===== src/rtl/aes_pkg.sv =====
// Shared definitions for the (Inv)ShiftRows datapath: byte addressing,
// per-row rotation amounts and the direction enum.
package aes_pkg;

  localparam int NB_MAX = 8;

  typedef enum logic {
    RD_FWD = 1'b0,
    RD_INV = 1'b1
  } rd_mode_e;

  // MSB position of byte s[r][c] in a 32*nb-bit state vector (column-major, s[0][0] on top).
  function automatic int byte_idx(input int r, input int c, input int nb);
    return 32 * nb - 1 - 8 * (4 * c + r);
  endfunction

  function automatic int shift_off(input int r, input int nb);
    return (nb == 8 && r >= 2) ? r + 1 : r;
  endfunction

endpackage


===== src/rtl/shiftrows_pipe_if.sv =====
// One valid/ready beat channel carrying a state, its direction flag and a sideband tag.
// A beat transfers on a rising edge where valid & ready; master holds fields stable while valid & !ready.
interface shiftrows_pipe_if #(
  parameter int NB    = 4,
  parameter int TAG_W = 4
);
  logic              valid;
  logic              ready;
  logic [32*NB-1:0]  data;
  logic              inv;
  logic [TAG_W-1:0]  tag;

  modport master (output valid, data, inv, tag, input ready);
  modport slave  (input valid, data, inv, tag, output ready);
endinterface


===== src/rtl/shiftrows_pipe_perm.sv =====
// Combinational ShiftRows / InvShiftRows byte routing for an NB-column state.
// Pure wiring: every output byte selects one input byte of the same row.
module shiftrows_perm
  import aes_pkg::*;
#(
  parameter int NB = 4
) (
  input  logic [32*NB-1:0] in_data,
  input  rd_mode_e         mode,
  output logic [32*NB-1:0] out_data
);

  function automatic int src_col(input int r, input int c, input rd_mode_e m);
    int sh;
    sh = shift_off(r, NB);
    return (m == RD_INV) ? (c + NB - sh) % NB : (c + sh) % NB;
  endfunction

  always_comb begin
    out_data = '0;
    for (int r = 0; r < 4; r++) begin
      for (int c = 0; c < NB; c++) begin
        out_data[byte_idx(r, c, NB) -: 8] = in_data[byte_idx(r, src_col(r, c, mode), NB) -: 8];
      end
    end
  end

endmodule


===== src/rtl/shiftrows_pipe.sv =====
// Registered (Inv)ShiftRows stage with valid/ready handshake and sideband tag.
// Define SHIFTROWS_SKID_EN to add a 1-entry skid buffer and register in_ready.
module shiftrows_pipe
  import aes_pkg::*;
#(
  parameter int NB    = 4,
  parameter int TAG_W = 4
) (
  input  logic              clk,
  input  logic              rst_n,
  input  logic              flush,
  shiftrows_pipe_if.slave   in_if,
  shiftrows_pipe_if.master  out_if
);

  if (!(NB == 4 || NB == 6 || NB == 8) || NB > NB_MAX) begin : g_bad_nb
    $error("shiftrows_pipe: NB must be 4, 6 or 8");
  end
  if (TAG_W < 1 || TAG_W > 16) begin : g_bad_tag
    $error("shiftrows_pipe: TAG_W must be in 1..16");
  end

  logic [32*NB-1:0] perm_data;
  rd_mode_e         in_mode;
  logic             in_ready;
  logic             accept;
  logic             out_free;

  logic              out_valid_q;
  logic [32*NB-1:0]  out_data_q;
  logic              out_inv_q;
  logic [TAG_W-1:0]  out_tag_q;

  assign in_mode = in_if.inv ? RD_INV : RD_FWD;

  shiftrows_perm #(.NB(NB)) u_perm (
    .in_data  (in_if.data),
    .mode     (in_mode),
    .out_data (perm_data)
  );

  assign out_free = !out_valid_q || out_if.ready;
  // Gated by valid so idle-cycle garbage on in_data never reaches the registers.
  assign accept   = in_if.valid && in_ready;

`ifdef SHIFTROWS_SKID_EN
  logic              skid_valid_q;
  logic [32*NB-1:0]  skid_data_q;
  logic              skid_inv_q;
  logic [TAG_W-1:0]  skid_tag_q;

  // Registered ready: a beat arriving during a stall lands in the skid entry.
  assign in_ready = !skid_valid_q;

  always_ff @(posedge clk or negedge rst_n) begin
    if (!rst_n) begin
      out_valid_q  <= 1'b0;
      skid_valid_q <= 1'b0;
    end else if (flush) begin
      out_valid_q  <= 1'b0;
      skid_valid_q <= 1'b0;
    end else if (out_free) begin
      if (skid_valid_q) begin
        out_valid_q  <= 1'b1;
        skid_valid_q <= 1'b0;
      end else begin
        out_valid_q  <= accept;
      end
    end else if (accept) begin
      skid_valid_q <= 1'b1;
    end
  end

  always_ff @(posedge clk or negedge rst_n) begin
    if (!rst_n) begin
      out_data_q  <= '0;
      out_inv_q   <= 1'b0;
      out_tag_q   <= '0;
      skid_data_q <= '0;
      skid_inv_q  <= 1'b0;
      skid_tag_q  <= '0;
    end else if (out_free) begin
      if (skid_valid_q) begin
        out_data_q <= skid_data_q;
        out_inv_q  <= skid_inv_q;
        out_tag_q  <= skid_tag_q;
      end else if (accept) begin
        out_data_q <= perm_data;
        out_inv_q  <= in_if.inv;
        out_tag_q  <= in_if.tag;
      end
    end else if (accept) begin
      skid_data_q <= perm_data;
      skid_inv_q  <= in_if.inv;
      skid_tag_q  <= in_if.tag;
    end
  end
`else
  assign in_ready = !flush && out_free;

  always_ff @(posedge clk or negedge rst_n) begin
    if (!rst_n) begin
      out_valid_q <= 1'b0;
    end else if (flush) begin
      out_valid_q <= 1'b0;
    end else if (out_free) begin
      out_valid_q <= accept;
    end
  end

  // Data registers are deliberately untouched by flush; only valid is cleared.
  always_ff @(posedge clk or negedge rst_n) begin
    if (!rst_n) begin
      out_data_q <= '0;
      out_inv_q  <= 1'b0;
      out_tag_q  <= '0;
    end else if (accept) begin
      out_data_q <= perm_data;
      out_inv_q  <= in_if.inv;
      out_tag_q  <= in_if.tag;
    end
  end
`endif

  assign in_if.ready  = in_ready;
  assign out_if.valid = out_valid_q;
  assign out_if.data  = out_data_q;
  assign out_if.inv   = out_inv_q;
  assign out_if.tag   = out_tag_q;

endmodule


===== src/flat_wrapper.sv =====
// flat-port wrapper written by rule: the top's interface ports become plain ports
module shiftrows_pipe_flat import aes_pkg::*;
#(
  parameter int NB    = 4,
  parameter int TAG_W = 4
)
  (clk, rst_n, flush, in_if_valid, in_if_data, in_if_inv, in_if_tag, in_if_ready, out_if_valid, out_if_data, out_if_inv, out_if_tag, out_if_ready);
  shiftrows_pipe_if #(.NB(NB), .TAG_W(TAG_W)) in_if_i ();
  shiftrows_pipe_if #(.NB(NB), .TAG_W(TAG_W)) out_if_i ();
  input  logic clk;
  input  logic rst_n;
  input  logic flush;
  input wire logic [$bits(in_if_i.valid)-1:0] in_if_valid;
  input wire logic [$bits(in_if_i.data)-1:0] in_if_data;
  input wire logic [$bits(in_if_i.inv)-1:0] in_if_inv;
  input wire logic [$bits(in_if_i.tag)-1:0] in_if_tag;
  output wire logic [$bits(in_if_i.ready)-1:0] in_if_ready;
  output wire logic [$bits(out_if_i.valid)-1:0] out_if_valid;
  output wire logic [$bits(out_if_i.data)-1:0] out_if_data;
  output wire logic [$bits(out_if_i.inv)-1:0] out_if_inv;
  output wire logic [$bits(out_if_i.tag)-1:0] out_if_tag;
  input wire logic [$bits(out_if_i.ready)-1:0] out_if_ready;
  assign in_if_i.valid = in_if_valid;
  assign in_if_i.data = in_if_data;
  assign in_if_i.inv = in_if_inv;
  assign in_if_i.tag = in_if_tag;
  assign in_if_ready = in_if_i.ready;
  assign out_if_valid = out_if_i.valid;
  assign out_if_data = out_if_i.data;
  assign out_if_inv = out_if_i.inv;
  assign out_if_tag = out_if_i.tag;
  assign out_if_i.ready = out_if_ready;
  shiftrows_pipe #(.NB(NB), .TAG_W(TAG_W)) u_core (.clk(clk), .rst_n(rst_n), .flush(flush), .in_if(in_if_i), .out_if(out_if_i));
endmodule

===== config.mk =====
export PLATFORM = asap7
export DESIGN_NAME = shiftrows_pipe_flat
export DESIGN_NICKNAME = d
export VERILOG_FILES = /design/src/rtl/aes_pkg.sv /design/src/rtl/shiftrows_pipe_if.sv /design/src/rtl/shiftrows_pipe_perm.sv /design/src/rtl/shiftrows_pipe.sv /design/src/flat_wrapper.sv
export SDC_FILE = /design/constraint.sdc
export NUM_CORES = 1
export LEC_CHECK = 0
export BUFFER_PORTS_ARGS = -buffer_cell BUFx2_ASAP7_75t_R
export CORE_ASPECT_RATIO = 0.5
export CORE_UTILIZATION = 30
export CORNER = BC
export CTS_CLUSTER_SIZE = 30
export DETAILED_ROUTE_END_ITERATION = 6
export GPL_TIMING_DRIVEN = 0
export PLACE_DENSITY = 0.56
export SLEW_MARGIN = 20
export SYNTH_ARGS = -nofsm -noshare
export SYNTH_HDL_FRONTEND = slang
export SYNTH_SLANG_ARGS = --single-unit
export TNS_END_PERCENT = 5

===== constraint.sdc =====
# times in ps, capacitances in fF
create_clock -name clk -period 187 [get_ports clk]
set_input_delay 9.35 -clock clk [delete_from_list [all_inputs] [get_ports clk]]
set_output_delay 9.35 -clock clk [all_outputs]
set_load 3 [all_outputs]

### After elaboration in Yosys (flattened, before gate mapping)

Index checks and enable logic that the tools add are counted.

| word-level totals | value |
|---|---|
| bits in registers | 134 |
| input bits | 138 |
| output and inout bits | 135 |
| word-level logic and storage cells | 41 |

| operators by class | value |
|---|---|
| add/subtract/negate cells | 16 |
| shift operators | 8 |
| muxes and demuxes | 7 |
| reduce and logical (&&, ||, !) cells | 6 |

Operators by type and width:

| kind | number |
|---|---|
| 135-bit by 32-bit indexed part select with 8-bit output | 5 |
| 135-bit by 9-bit indexed part select with 8-bit output | 3 |
| 8-bit by 32-bit subtractor with 32-bit output, first input constant | 4 |
| 29-bit by 3-bit adder with 29-bit output, second input constant | 4 |
| 7-bit by 8-bit subtractor with 9-bit output, first input constant | 4 |
| 4-bit by 1-bit adder with 5-bit output, second input constant | 4 |
| 2-bit two-way mux | 4 |
| 1-bit two-way mux | 3 |
| 1-bit logical AND | 2 |
| 1-bit logical NOT | 2 |
| 2-bit nonzero test | 1 |
| 1-bit logical OR | 1 |

### Logic depth before layout (Yosys ltp)

Gate-level depths: netlist of the first run.

| depth | value |
|---|---|
| depth after elaboration | 6 |
| mapped depth | 6 |
| mapped depth without buffers | 3 |

### By module

Synthesis of the first run repeated with hierarchy kept, for this count alone.

| second synthesis, totals | value |
|---|---|
| cells, all modules | 805 |
| area total of the unflattened synthesis | 106.084 sq um |

Modules (own cells, without submodules):

| module | instances | cells each | area an instance (sq um) | seq. area each (sq um) |
|---|---|---|---|---|
| shiftrows_pipe | 1 | 599 | 87.830 | 50.797 |
| shiftrows_perm | 1 | 206 | 18.254 | 0.000 |

### Worst setup path after synthesis of the first run

Ideal clock, no wire load.

| timing | value |
|---|---|
| path kind | reg2reg |
| from | register u_core.out_valid_q, in the netlist u_core.out_if.valid |
| to | register u_core.out_data_q[16], in the netlist u_core.out_if.data[16] |
| library setup time | 14.7 ps |
| data arrival time | 146.3 ps |
| required time | 172.3 ps |
| path slack | 26.1 ps |
| stages on the path, launching flop included | 7 |
| path buffers | 3 |
| clock period less this slack | 160.9 ps |
| cells stage by stage | DFFASRHQNx1 OR2x2 BUFx6f BUFx3 BUFx3 AO31x2 OA21x2 |

| between the ends | value |
|---|---|
| longest elaborated chain between the ends | 4 |

Ends and longest elaborated chain:

| item | line | text |
|---|---|---|
| from (decl) | shiftrows_pipe.sv:29 | `logic out_valid_q;` |
| from (signal assigned) | shiftrows_pipe.sv:107 | `out_valid_q <= accept;` |
| 1-bit logical NOT | shiftrows_pipe.sv:42 | `assign out_free = !out_valid_q \|\| out_if.ready;` |
| 1-bit logical OR | shiftrows_pipe.sv:42 |  |
| 1-bit logical AND | shiftrows_pipe.sv:99 | `assign in_ready = !flush && out_free;` |
| 1-bit logical AND | shiftrows_pipe.sv:44 | `assign accept = in_if.valid && in_ready;` |
| to (signal assigned) | shiftrows_pipe.sv:118 | `out_data_q <= perm_data;` |
| to (decl) | shiftrows_pipe.sv:30 | `logic [32*NB-1:0] out_data_q;` |

No other way between the ends.
A chain may end at the register's enable or synchronous reset.

### Final worst setup path of the first run

| timing | value |
|---|---|
| from | register u_core.out_valid_q, in the netlist u_core.out_if.valid |
| to | register u_core.out_data_q[51], in the netlist u_core.out_if.data[51] |

Same word-level chain as after synthesis.

==> results_dict.tcl, run 1 <==
set metrics [dict create \
    cp.arrival_ps 226 \
    hpwl_mm 2.422 \
    total_power_mw 4.216 \
    multi_input_area_um2 46.38 \
    dieArea_um2 447.3 \
    leakage_nw 88.54 \
    synthTopCellsByCount "136 x INVx1, 134 x DFFASRHQNx1, 133 x AO21x1" \
    ys_seq_area_frac 0.4671 \
    regArea_um2 50.80 \
    rsz0062_at_grt "yes" \
    final_antenna_net_count 0 \
    area_growth_pct 61.68 \
    crit_path_end_kind "flop" \
    via_per_inst 6.374 \
    synth_most_common_cell "INVx1" \
    drt-initial-drc-count 133 \
    cpMostUsedCell "BUFx4f" \
    grt_max_degree 60 \
    seq_power_share 0.282 \
    design.portCount 273 \
    min_period_over_period 0.9883 \
    synth_top_area_share 0.4671 \
    path_max_fanout 10 \
    slowest_stage "DFFASRHQNx1" \
    start_kind "flop" \
    outcome "finished, violations left" \
    maxCapViolations 0 \
    synth_area_um2 108.8 \
    htreeDepth 4 \
    fp-row-count 49 \
    fillers 1758 \
    timing.fmax_mhz 5411 \
    cts_tree "done" \
    failed_checks "negative hold slack" \
    drcViolationCount 0 \
    cts-root-buf "BUFx8" \
    clkSinkCount 134 \
    antenna_cells 0 \
    synth_area_per_cell_um2 0.1468 \
    clock_skew_ps 4.218 \
    pwr-share-comb 0.329 \
    worstPathRequired_ps 228 \
    nets 1700 \
    start_util 0.3057 \
    hp-class "input pin to async pin" \
    track_usage 0.09228 \
    period_needed_ps 184.8 \
    grt_pass1_vias 9895 \
    wirelength_mm 3.590 \
    synth_seq_cells 134 \
    power_density_nw_per_um2 23980 \
    max_slew_margin 0.4685 \
    max-vdd-ir-drop_mv 10.06 \
    die_h_um 15.46 \
    yosysWarnings 1 \
    path_cells "OR2x2 > BUFx4f > NAND3x2 > BUFx6f > BUFx4f > OA21x2" \
    vias 10820 \
    async_flop_share 1.000 \
    grt_busiest_layer "M3" \
    grt.m2_usage 0.1745 \
    synth_top_area_cell "DFFASRHQNx1" \
    m4_usage 0.02359 \
    synth_ff_type "DFFASRHQNx1" \
    cts-buffers-inserted 17 \
    globalplace.congestion 0.5698 \
    hold_ws_ps -0.8142 \
    clock_power_share 0.389 \
    die_w_um 28.93 \
    switching_power_mw 1.263 \
    path_class "flop to flop" \
    yosysUniqueCellTypes 16 \
    cts_buffer_depth 2 \
    first_pass_iters 5 \
    worst-slew-pin-transition_ps 170.1 \
    wl_per_cell_um 2.114 \
    synthTopCellsByArea "DFFASRHQNx1 47%, AO31x2 14%, AO21x1 11%, AND4x1 6.5%, OA21x2 6.0%" \
    io_buffers 270 \
    final_util 0.4942 \
    grt_pass1_wl_mm 5.190 \
    syn-instance-count 741 \
    maxSlewViolCount 0 \
    finalHoldViolCount 1 \
    switching_share 0.2995 \
    grt_use_m3 0.2054 \
    clk_latency_ps 58 \
    setup_viol 0 \
    gr-total-overflow 0 \
    drive_above_1_share 0.6146 \
    coreArea_um2 355.8 \
    slowest_delay_ps 41 \
    clk_pin_slew_worst_paths_ps 10 \
    internal_power_mw 2.953 \
]
critical path, delay by kind of cell (launching register included):
kind	cells	cell delay, ps
AND/OR/NAND/NOR	2	41
AO/OA/AOI/OAI	1	19
flip-flops	1	41
buffers and inverters	3	59
cells by family after synthesis:
group / synth area share
other cells: 0.0004022
buf+inv: 0.1066
simple gates: 0.1205
flops: 0.4671
compound gates: 0.3054
stage by stage:
stage / setup TNS (ps) / hold slack [ps] / instances / instance area (µm²) / worst slack, ps
floorplan: 0 / -7.554 / 874 / 114.6 / 26.08
global placement: -152.1 / 17.91 / 1267 / 137.8 / -6.296
detailed placement: 0 / 18.14 / 1269 / 138.5 / 4.945
CTS: -42.13 / -24.35 / 1571 / 166.7 / -7.046
global route: -2.505 / 0.03639 / 1698 / 175.8 / -0.8553
finish: 0 / -0.8142 / 1698 / 175.8 / 2.180
power groups by stage:
stage	clock (mW)	sequential [mW]	combinational, mW
after floorplan	0	1.20	0.791
after global placement	0	1.21	1.17
after detailed placement	0	1.20	1.18
after CTS	1.65	1.19	1.32
after global routing	1.70	1.19	1.44
final	1.64	1.19	1.39
placed cells by master (no fill, tap or decap), drive strengths merged:
cell / n
AO21: 133
TIEHI: 134
AOI21: 1
DFFASRHQN: 134
OA21: 64
AND4: 69
AO31: 64
AND2: 65
INV: 141
OR2: 1
BUF: 768
NAND3: 1
final timing paths:
path,start,end,slack [ps],cells after the start
max,u_core.out_if.valid,u_core.out_if.data[51],2,6
min,rst_n,u_core.out_if.data[101],-0.8,5
max reg2reg,u_core.out_if.valid,u_core.out_if.data[51],2,6
min reg2reg,u_core.out_if.data[29],u_core.out_if.data[29],48,2
max in group asynchronous,rst_n,u_core.out_if.data[3],124,5
min in group clk,in_if_data[37],u_core.out_if.data[5],1,5
state kept, by name, summed over array words and instances (netlist names):
signal / cells
u_core.out_if.data: 128
u_core.out_if.tag: 4
u_core.out_if.inv: 1
u_core.out_if.valid: 1
routing by layer:
metal,vias up,routed length (µm)
M6,0,0
M1,3997,-
M4,285,217
M2,5859,1187
M3,682,1898
M5,0,286
M7,-,0
timing repair:
item,in CTS,in global routing
gates resized for setup,20,5
hold endpoints to repair,232,91
setup endpoints to repair,1,126
setup buffers,6,0
hold buffers,264,129
pin swaps,2,1
area by class of cell:
cell class | instances | area share
Timing Repair Buffer | 671 | 0.2826
Sequential cell | 134 | 0.2889
Inverter | 137 | 0.03416
Buffer | 69 | 0.03325
Tap cell | 123 | 0.02040
Clock buffer | 28 | 0.04187
Multi-Input combinational cell | 398 | 0.2638
Clock inverter | 4 | 0.001741
Tie cell | 134 | 0.03333
(Power assumes the default switching activity.)
==> run 2: changes to the inputs <==
--- a/config.mk
+++ b/config.mk
@@ -5,7 +5,8 @@
 export SDC_FILE = /design/constraint.sdc
 export NUM_CORES = 1
 export LEC_CHECK = 0
-export BUFFER_PORTS_ARGS = -buffer_cell BUFx2_ASAP7_75t_R
+export ABC_AREA = 0
+export BUFFER_PORTS_ARGS = -buffer_cell BUFx4_ASAP7_75t_R
 export CORE_ASPECT_RATIO = 0.5
 export CORE_UTILIZATION = 30
 export CORNER = BC
==> constraint.sdc (replaced) <==
# times in ps, capacitances in fF
create_clock -name clk -period 187 [get_ports clk]
set_input_delay 18.7 -clock clk [delete_from_list [all_inputs] [get_ports clk]]
set_output_delay 18.7 -clock clk [all_outputs]
set_load 3 [all_outputs]
==> results_dict.tcl, run 2 (same netlist as run 1, synthesis figures left out) <==
set metrics [dict create \
    outcome "finished clean" \
    clock_skew_ps 4.198 \
    start_kind "flop" \
    hpwl_mm 2.441 \
    finalHoldViolCount 0 \
    clk_latency_ps 58 \
    maxCapViolations 0 \
    hp-class "input pin to flop" \
    grt_pass1_wl_mm 5.249 \
    wirelength_mm 3.471 \
    period_needed_ps 186.8 \
    path_cells "OR2x2 > BUFx12f > AND2x4 > BUFx6f" \
    slowest_stage "DFFASRHQNx1" \
    max-vdd-ir-drop_mv 10.93 \
    final_antenna_net_count 0 \
    first_pass_iters 4 \
    pwr-share-comb 0.347 \
    start_util 0.3057 \
    max_slew_margin 0.7110 \
    design.portCount 273 \
    coreArea_um2 355.8 \
    post_dp_cell_area_um2 145.7 \
    clk_pin_slew_worst_paths_ps 9 \
    cts-buffers-inserted 17 \
    hold_ws_ps 1.397 \
    leakage_nw 90.58 \
    io_buffers 270 \
    grt_pass1_vias 9758 \
    path_max_fanout 3 \
    vias 9811 \
    seq_power_share 0.283 \
    area_growth_pct 57.66 \
    worst_slack_ps 0.1646 \
    timing.fmax_mhz 5352 \
    slowest_delay_ps 41 \
    antenna_cells 0 \
    wl_per_cell_um 2.272 \
    track_usage 0.09387 \
    layout_commonest_cell "BUFx2" \
    globalplace.congestion 0.5562 \
    fp-row-count 49 \
    maxSlewViolCount 0 \
    cts-root-buf "BUFx8" \
    worstPathRequired_ps 168 \
    htreeDepth 4 \
    gr-total-overflow 0 \
    clkSinkCount 134 \
    die_h_um 15.46 \
    cp.arrival_ps 168 \
    grt_max_degree 135 \
    cts_buffer_depth 2 \
    nets 1531 \
    path_class "flop to output port" \
    setup_viol 0 \
    rrSetupSlack_ps 4 \
    fillers 1814 \
    crit_path_end_kind "output port" \
    die_w_um 28.93 \
    drive_above_1_share 0.5680 \
    cts_tree "done" \
    drcViolationCount 0 \
    switching_power_mw 1.219 \
    internal_power_mw 2.973 \
    rsz0062_at_grt "yes" \
    post-place-ws_ps 2.603 \
    min_period_over_period 0.9991 \
    clock_power_share 0.369 \
    final_area_um2 171.5 \
    via_per_inst 6.421 \
    total_power_mw 4.192 \
    dieArea_um2 447.3 \
    power_density_nw_per_um2 24450 \
    worst-slew-pin-transition_ps 92.47 \
    layout_common_cells "273 x BUFx2, 269 x BUFx4, 136 x INVx1, 134 x DFFASRHQNx1, 134 x TIEHIx1" \
    switching_share 0.2908 \
    drt-initial-drc-count 155 \
    largest_register_ff_count 128 \
]
[run 2: changes by cell type in the layout (fill, tap and decap cells not counted), moves of 2 or more]
cell	before	now
INVx3	3	1
BUFx4	1	269
BUFx6f	4	10
BUFx12	4	2
BUFx2	707	273
BUFx4f	7	2
[run 2: metal layers]
metal	vias up	wire length, µm	global-route usage
M2	5374	1169	0.1780
M1	3658	-	-
M7	-	0	0
M3	501	1821	0.2065
M5	0	295	0.04821
M6	0	0	0
M4	278	185	0.02333
[run 2: final cells by class]
type,count,area (µm²),area share
Buffer,69,6.109,0.03563
Clock inverter,1,0.07290,0.0004252
Timing Repair Buffer,502,45.56,0.2657
Tie cell,134,5.861,0.03418
Sequential cell,134,50.80,0.2963
Inverter,137,6.007,0.03503
Multi-Input combinational cell,398,46.38,0.2705
Tap cell,123,3.587,0.02092
Clock buffer,30,7.086,0.04133
[run 2: critical path, delay by kind of cell (launching register included)]
family,cells,cell delay (ps)
DFF,1,41
buffers and inverters,2,28
and+or+nand+nor,2,38
[run 2: stage by stage]
step / util / TNS (ps) / std cells
2_1_floorplan: - / 0 / 874
3_3_place_gp: 0.4096 / 0 / 1267
3_5_place_dp: 0.4096 / 0 / 1267
4_1_cts: 0.4772 / -674.7 / 1518
5_1_grt: 0.4819 / -4.879 / 1528
6_report: 0.4819 / 0 / 1528
[run 2: power by group through the flow]
stage | logic (mW) | registers (mW) | clock network (mW)
6_report | 1.46 | 1.19 | 1.55
4_1_cts | 1.45 | 1.19 | 1.56
3_3_place_gp | 1.32 | 1.21 | 0
3_5_place_dp | 1.33 | 1.21 | 0
5_1_grt | 1.51 | 1.19 | 1.60
2_1_floorplan | 0.791 | 1.20 | 0
[run 2: worst paths after layout]
path | depth (start not counted) | end | start
setup / recovery | 4 | in_if_ready | u_core.out_if.valid
hold / removal | 4 | u_core.out_if.data[127] | in_if_data[127]
setup reg to reg | 6 | u_core.out_if.data[108] | u_core.out_if.valid
hold reg to reg | 2 | u_core.out_if.data[29] | u_core.out_if.data[29]
max in group asynchronous | 6 | u_core.out_if.data[2] | rst_n
min in group asynchronous | 4 | u_core.out_if.data[12] | rst_n
[run 2: repair_timing]
action / CTS / global route
hold buffers: 215 / 5
setup buffers: 5 / 4
setup endpoints to repair: 1 / 131
endpoints found under the hold margin: 134 / 33
pin swaps: 2 / 2
resized for setup: 22 / 9
cloned: 0 / 0
==> run 3: changes to the inputs <==
--- a/config.mk
+++ b/config.mk
@@ -5,7 +5,7 @@
 export SDC_FILE = /design/constraint.sdc
 export NUM_CORES = 1
 export LEC_CHECK = 0
-export ABC_AREA = 0
+export ABC_AREA = 1
 export BUFFER_PORTS_ARGS = -buffer_cell BUFx4_ASAP7_75t_R
 export CORE_ASPECT_RATIO = 0.5
 export CORE_UTILIZATION = 30
@@ -13,7 +13,7 @@
 export CTS_CLUSTER_SIZE = 30
 export DETAILED_ROUTE_END_ITERATION = 6
 export GPL_TIMING_DRIVEN = 0
-export PLACE_DENSITY = 0.56
+export PLACE_DENSITY = 0.55
 export SLEW_MARGIN = 20
 export SYNTH_ARGS = -nofsm -noshare
 export SYNTH_HDL_FRONTEND = slang
==> results_dict.tcl, run 3 <==
set metrics [dict create \
    synthTopCellsByArea "DFFASRHQNx1 43%, OAI21x1 13%, NOR3x1 9.4%, NOR2x1 7.5%, AOI21x1 6.9%" \
    finalHoldViolCount 0 \
    rsz0062_at_grt "no" \
    path_max_fanout 10 \
    synth_most_common_cell "INVx1" \
    synth_seq_cells 134 \
    drt-initial-drc-count 96 \
    cts-root-buf "BUFx8" \
    total_power_mw 4.382 \
    antenna_cells 0 \
    power_density_nw_per_um2 23630 \
    crit_buf_inv 5 \
    rrSetupSlack_ps 6 \
    critical_path.top_delay_family "buffers and inverters" \
    pwr-share-comb 0.355 \
    slowest_stage "DFFASRHQNx1" \
    cts_tree "done" \
    fp-row-count 51 \
    die_h_um 16.00 \
    reg2reg_to "u_core.out_if.data[102]" \
    start_util 0.3058 \
    synth_comb_area_leader "compound AO/OA/AOI/OAI gates" \
    drive_above_1_share 0.4478 \
    seq_power_share 0.271 \
    reg2reg_from "u_core.out_if.valid" \
    setup_viol 0 \
    leakage_nw 93.15 \
    first_pass_iters 3 \
    hpwl_mm 2.489 \
    layout_common_cells "330 x BUFx2, 269 x BUFx4, 166 x INVx1, 134 x DFFASRHQNx1, 134 x TIEHIx1" \
    holdPathEnd "u_core.out_if.data[61]" \
    period_needed_ps 180.7 \
    wl_per_cell_um 1.971 \
    hp-start "in_if_data[61]" \
    synth_top_area_cell "DFFASRHQNx1" \
    largest_register_ff_count 128 \
    grt_max_degree 60 \
    grt_pass1_wl_mm 5.273 \
    synth_ff_type "DFFASRHQNx1" \
    start_kind "flop" \
    place_inst 1371 \
    cp.arrival_ps 226 \
    drcViolationCount 0 \
    worstPathRequired_ps 232 \
    design.portCount 273 \
    via_per_inst 5.946 \
    post-place-ws_ps 22.72 \
    clk_latency_ps 59 \
    fin_cells 1700 \
    synthTopCellsByCount "166 x INVx1, 134 x DFFASRHQNx1, 129 x OAI21x1" \
    crit_path_end_kind "flop" \
    coreArea_um2 384.4 \
    cpMostUsedCell "BUFx12f" \
    grt_pass1_vias 10480 \
    maxCapViolations 0 \
    min_period_over_period 0.9666 \
    internal_power_mw 2.989 \
    multi_input_area_um2 52.30 \
    track_usage 0.08659 \
    io_buffers 270 \
    timing.fmax_mhz 5533 \
    vias 10110 \
    clk_pin_slew_worst_paths_ps 10 \
    globalplace.congestion 0.5618 \
    outcome "finished clean" \
    switching_share 0.3179 \
    whs_path_depth 5 \
    hold_ws_ps 2.687 \
    synth_area_per_cell_um2 0.1403 \
    wirelength_mm 3.350 \
    synthXorXnorAreaFrac 0 \
    final_antenna_net_count 0 \
    clock_power_share 0.374 \
    htreeDepth 4 \
    gr-total-overflow 0 \
    clock_skew_ps 5.784 \
    synth_compound_area_frac 0.2498 \
    clkSinkCount 134 \
    area_growth_pct 57.73 \
    async_flop_share 1.000 \
    path_cells "INVx2 > AOI21x1 > BUFx6f > NAND2x2 > BUFx12f > BUFx12f > OAI21x1 > BUFx2" \
    die_w_um 30.00 \
    syn-instance-count 838 \
    ys_seq_area_frac 0.4320 \
    slowest_delay_ps 45 \
    synth_top_area_share 0.4320 \
    switching_power_mw 1.393 \
    fillers 2020 \
    setup_tns_ps 0 \
    yosysUniqueCellTypes 19 \
    synth_area_um2 117.6 \
    synthSimpleGateAreaFrac 0.1951 \
    hp-class "input pin to flop" \
    regArea_um2 50.80 \
    path_class "flop to flop" \
    ff2ff_path_depth 8 \
    cts-buffers-inserted 17 \
    layout_commonest_cell "BUFx2" \
    dieArea_um2 479.9 \
    max_slew_margin 0.6773 \
    nets 1697 \
    worst_slack_ps 6.254 \
    synthAdderAreaFrac 0 \
    maxSlewViolCount 0 \
    worst-slew-pin-transition_ps 103.3 \
    max-vdd-ir-drop_mv 11.10 \
    yosysWarnings 1 \
    cts_buffer_depth 2 \
]
[run 3: cell types whose count changed in the layout (fill, tap and decap cells not counted), sizes merged, moves of 32 or more]
cell / previous run / this run
OAI21: 0 / 129
NOR2: 0 / 101
AO21: 133 / 33
AND4: 69 / 0
AOI21: 1 / 70
NOR3: 0 / 69
AND2: 65 / 1
AO31: 64 / 0
BUF: 601 / 663
INV: 138 / 173
NAND2: 0 / 33
OA21: 64 / 32
[run 3: worst max-delay path by stage]
stage / start / to / slack, ps / cells past startpoint
4_1_cts: u_core.out_if.valid / u_core.out_if.data[36] / 2 / 8
6_report: u_core.out_if.valid / u_core.out_if.data[102] / 6 / 8
3_3_place_gp: u_core.out_if.valid / u_core.out_if.data[7] / 23 / 7
3_5_place_dp: u_core.out_if.valid / u_core.out_if.data[7] / 23 / 7
5_1_grt: u_core.out_if.valid / u_core.out_if.data[5] / 0.06 / 8
2_1_floorplan: u_core.out_if.valid / u_core.out_if.data[0] / 36 / 7
[run 3: logic make-up (layout without fill, tap and decap cells)]
family	after synthesis	count (layout)
compound gates	264	264
buf+inv	235	836
flops	134	134
other cells	1	134
simple gates	204	204
[run 3: per-stage QoR]
stage	util	area, µm²
floorplan	-	123.4
detailed placement	0.4040	155.3
global route	0.4824	185.4
finish	0.4824	185.4
CTS	0.4782	183.8
global placement	0.4024	154.7
[run 3: cell type report]
type | instances | share of cell area
clock inverter | 4 | 0.001651
tap | 128 | 0.02013
inverter | 169 | 0.04025
buffer | 65 | 0.04104
multi-input combinational | 468 | 0.2820
clock buffer | 28 | 0.03970
timing repair buffer | 570 | 0.2697
sequential | 134 | 0.2739
tie | 134 | 0.03161
[run 3: timing repair]
action,CTS,global route
hold buffers,283,12
pin swaps,0,1
setup endpoints to repair,1,12
cloned,0,0
gates resized for setup,2,10
setup buffers,3,0
endpoints found under the hold margin,164,11
[run 3: routing by layer]
metal,wire [µm],vias up,GRT usage
M5,276,2,0.04420
M3,1832,490,0.2014
M2,1082,5416,0.1542
M1,-,3930,-
M4,159,270,0.01900
M7,0,-,0
M6,0,0,0
[run 3: power by group through the flow]
stage	Combinational (mW)	Clock [mW]	Sequential, mW
2_1_floorplan	0.849	0	1.20
3_3_place_gp	1.39	0	1.21
3_5_place_dp	1.40	0	1.21
4_1_cts	1.55	1.65	1.19
5_1_grt	1.62	1.69	1.20
6_report	1.55	1.64	1.19
[run 3: worst reg2reg max path: stages, from the launching register on]
cell and delay [ps]:
DFFASRHQNx1 45, INVx2 10, AOI21x1 11, BUFx6f 15, NAND2x2 11, BUFx12f 15
BUFx12f 34, OAI21x1 11, BUFx2 14
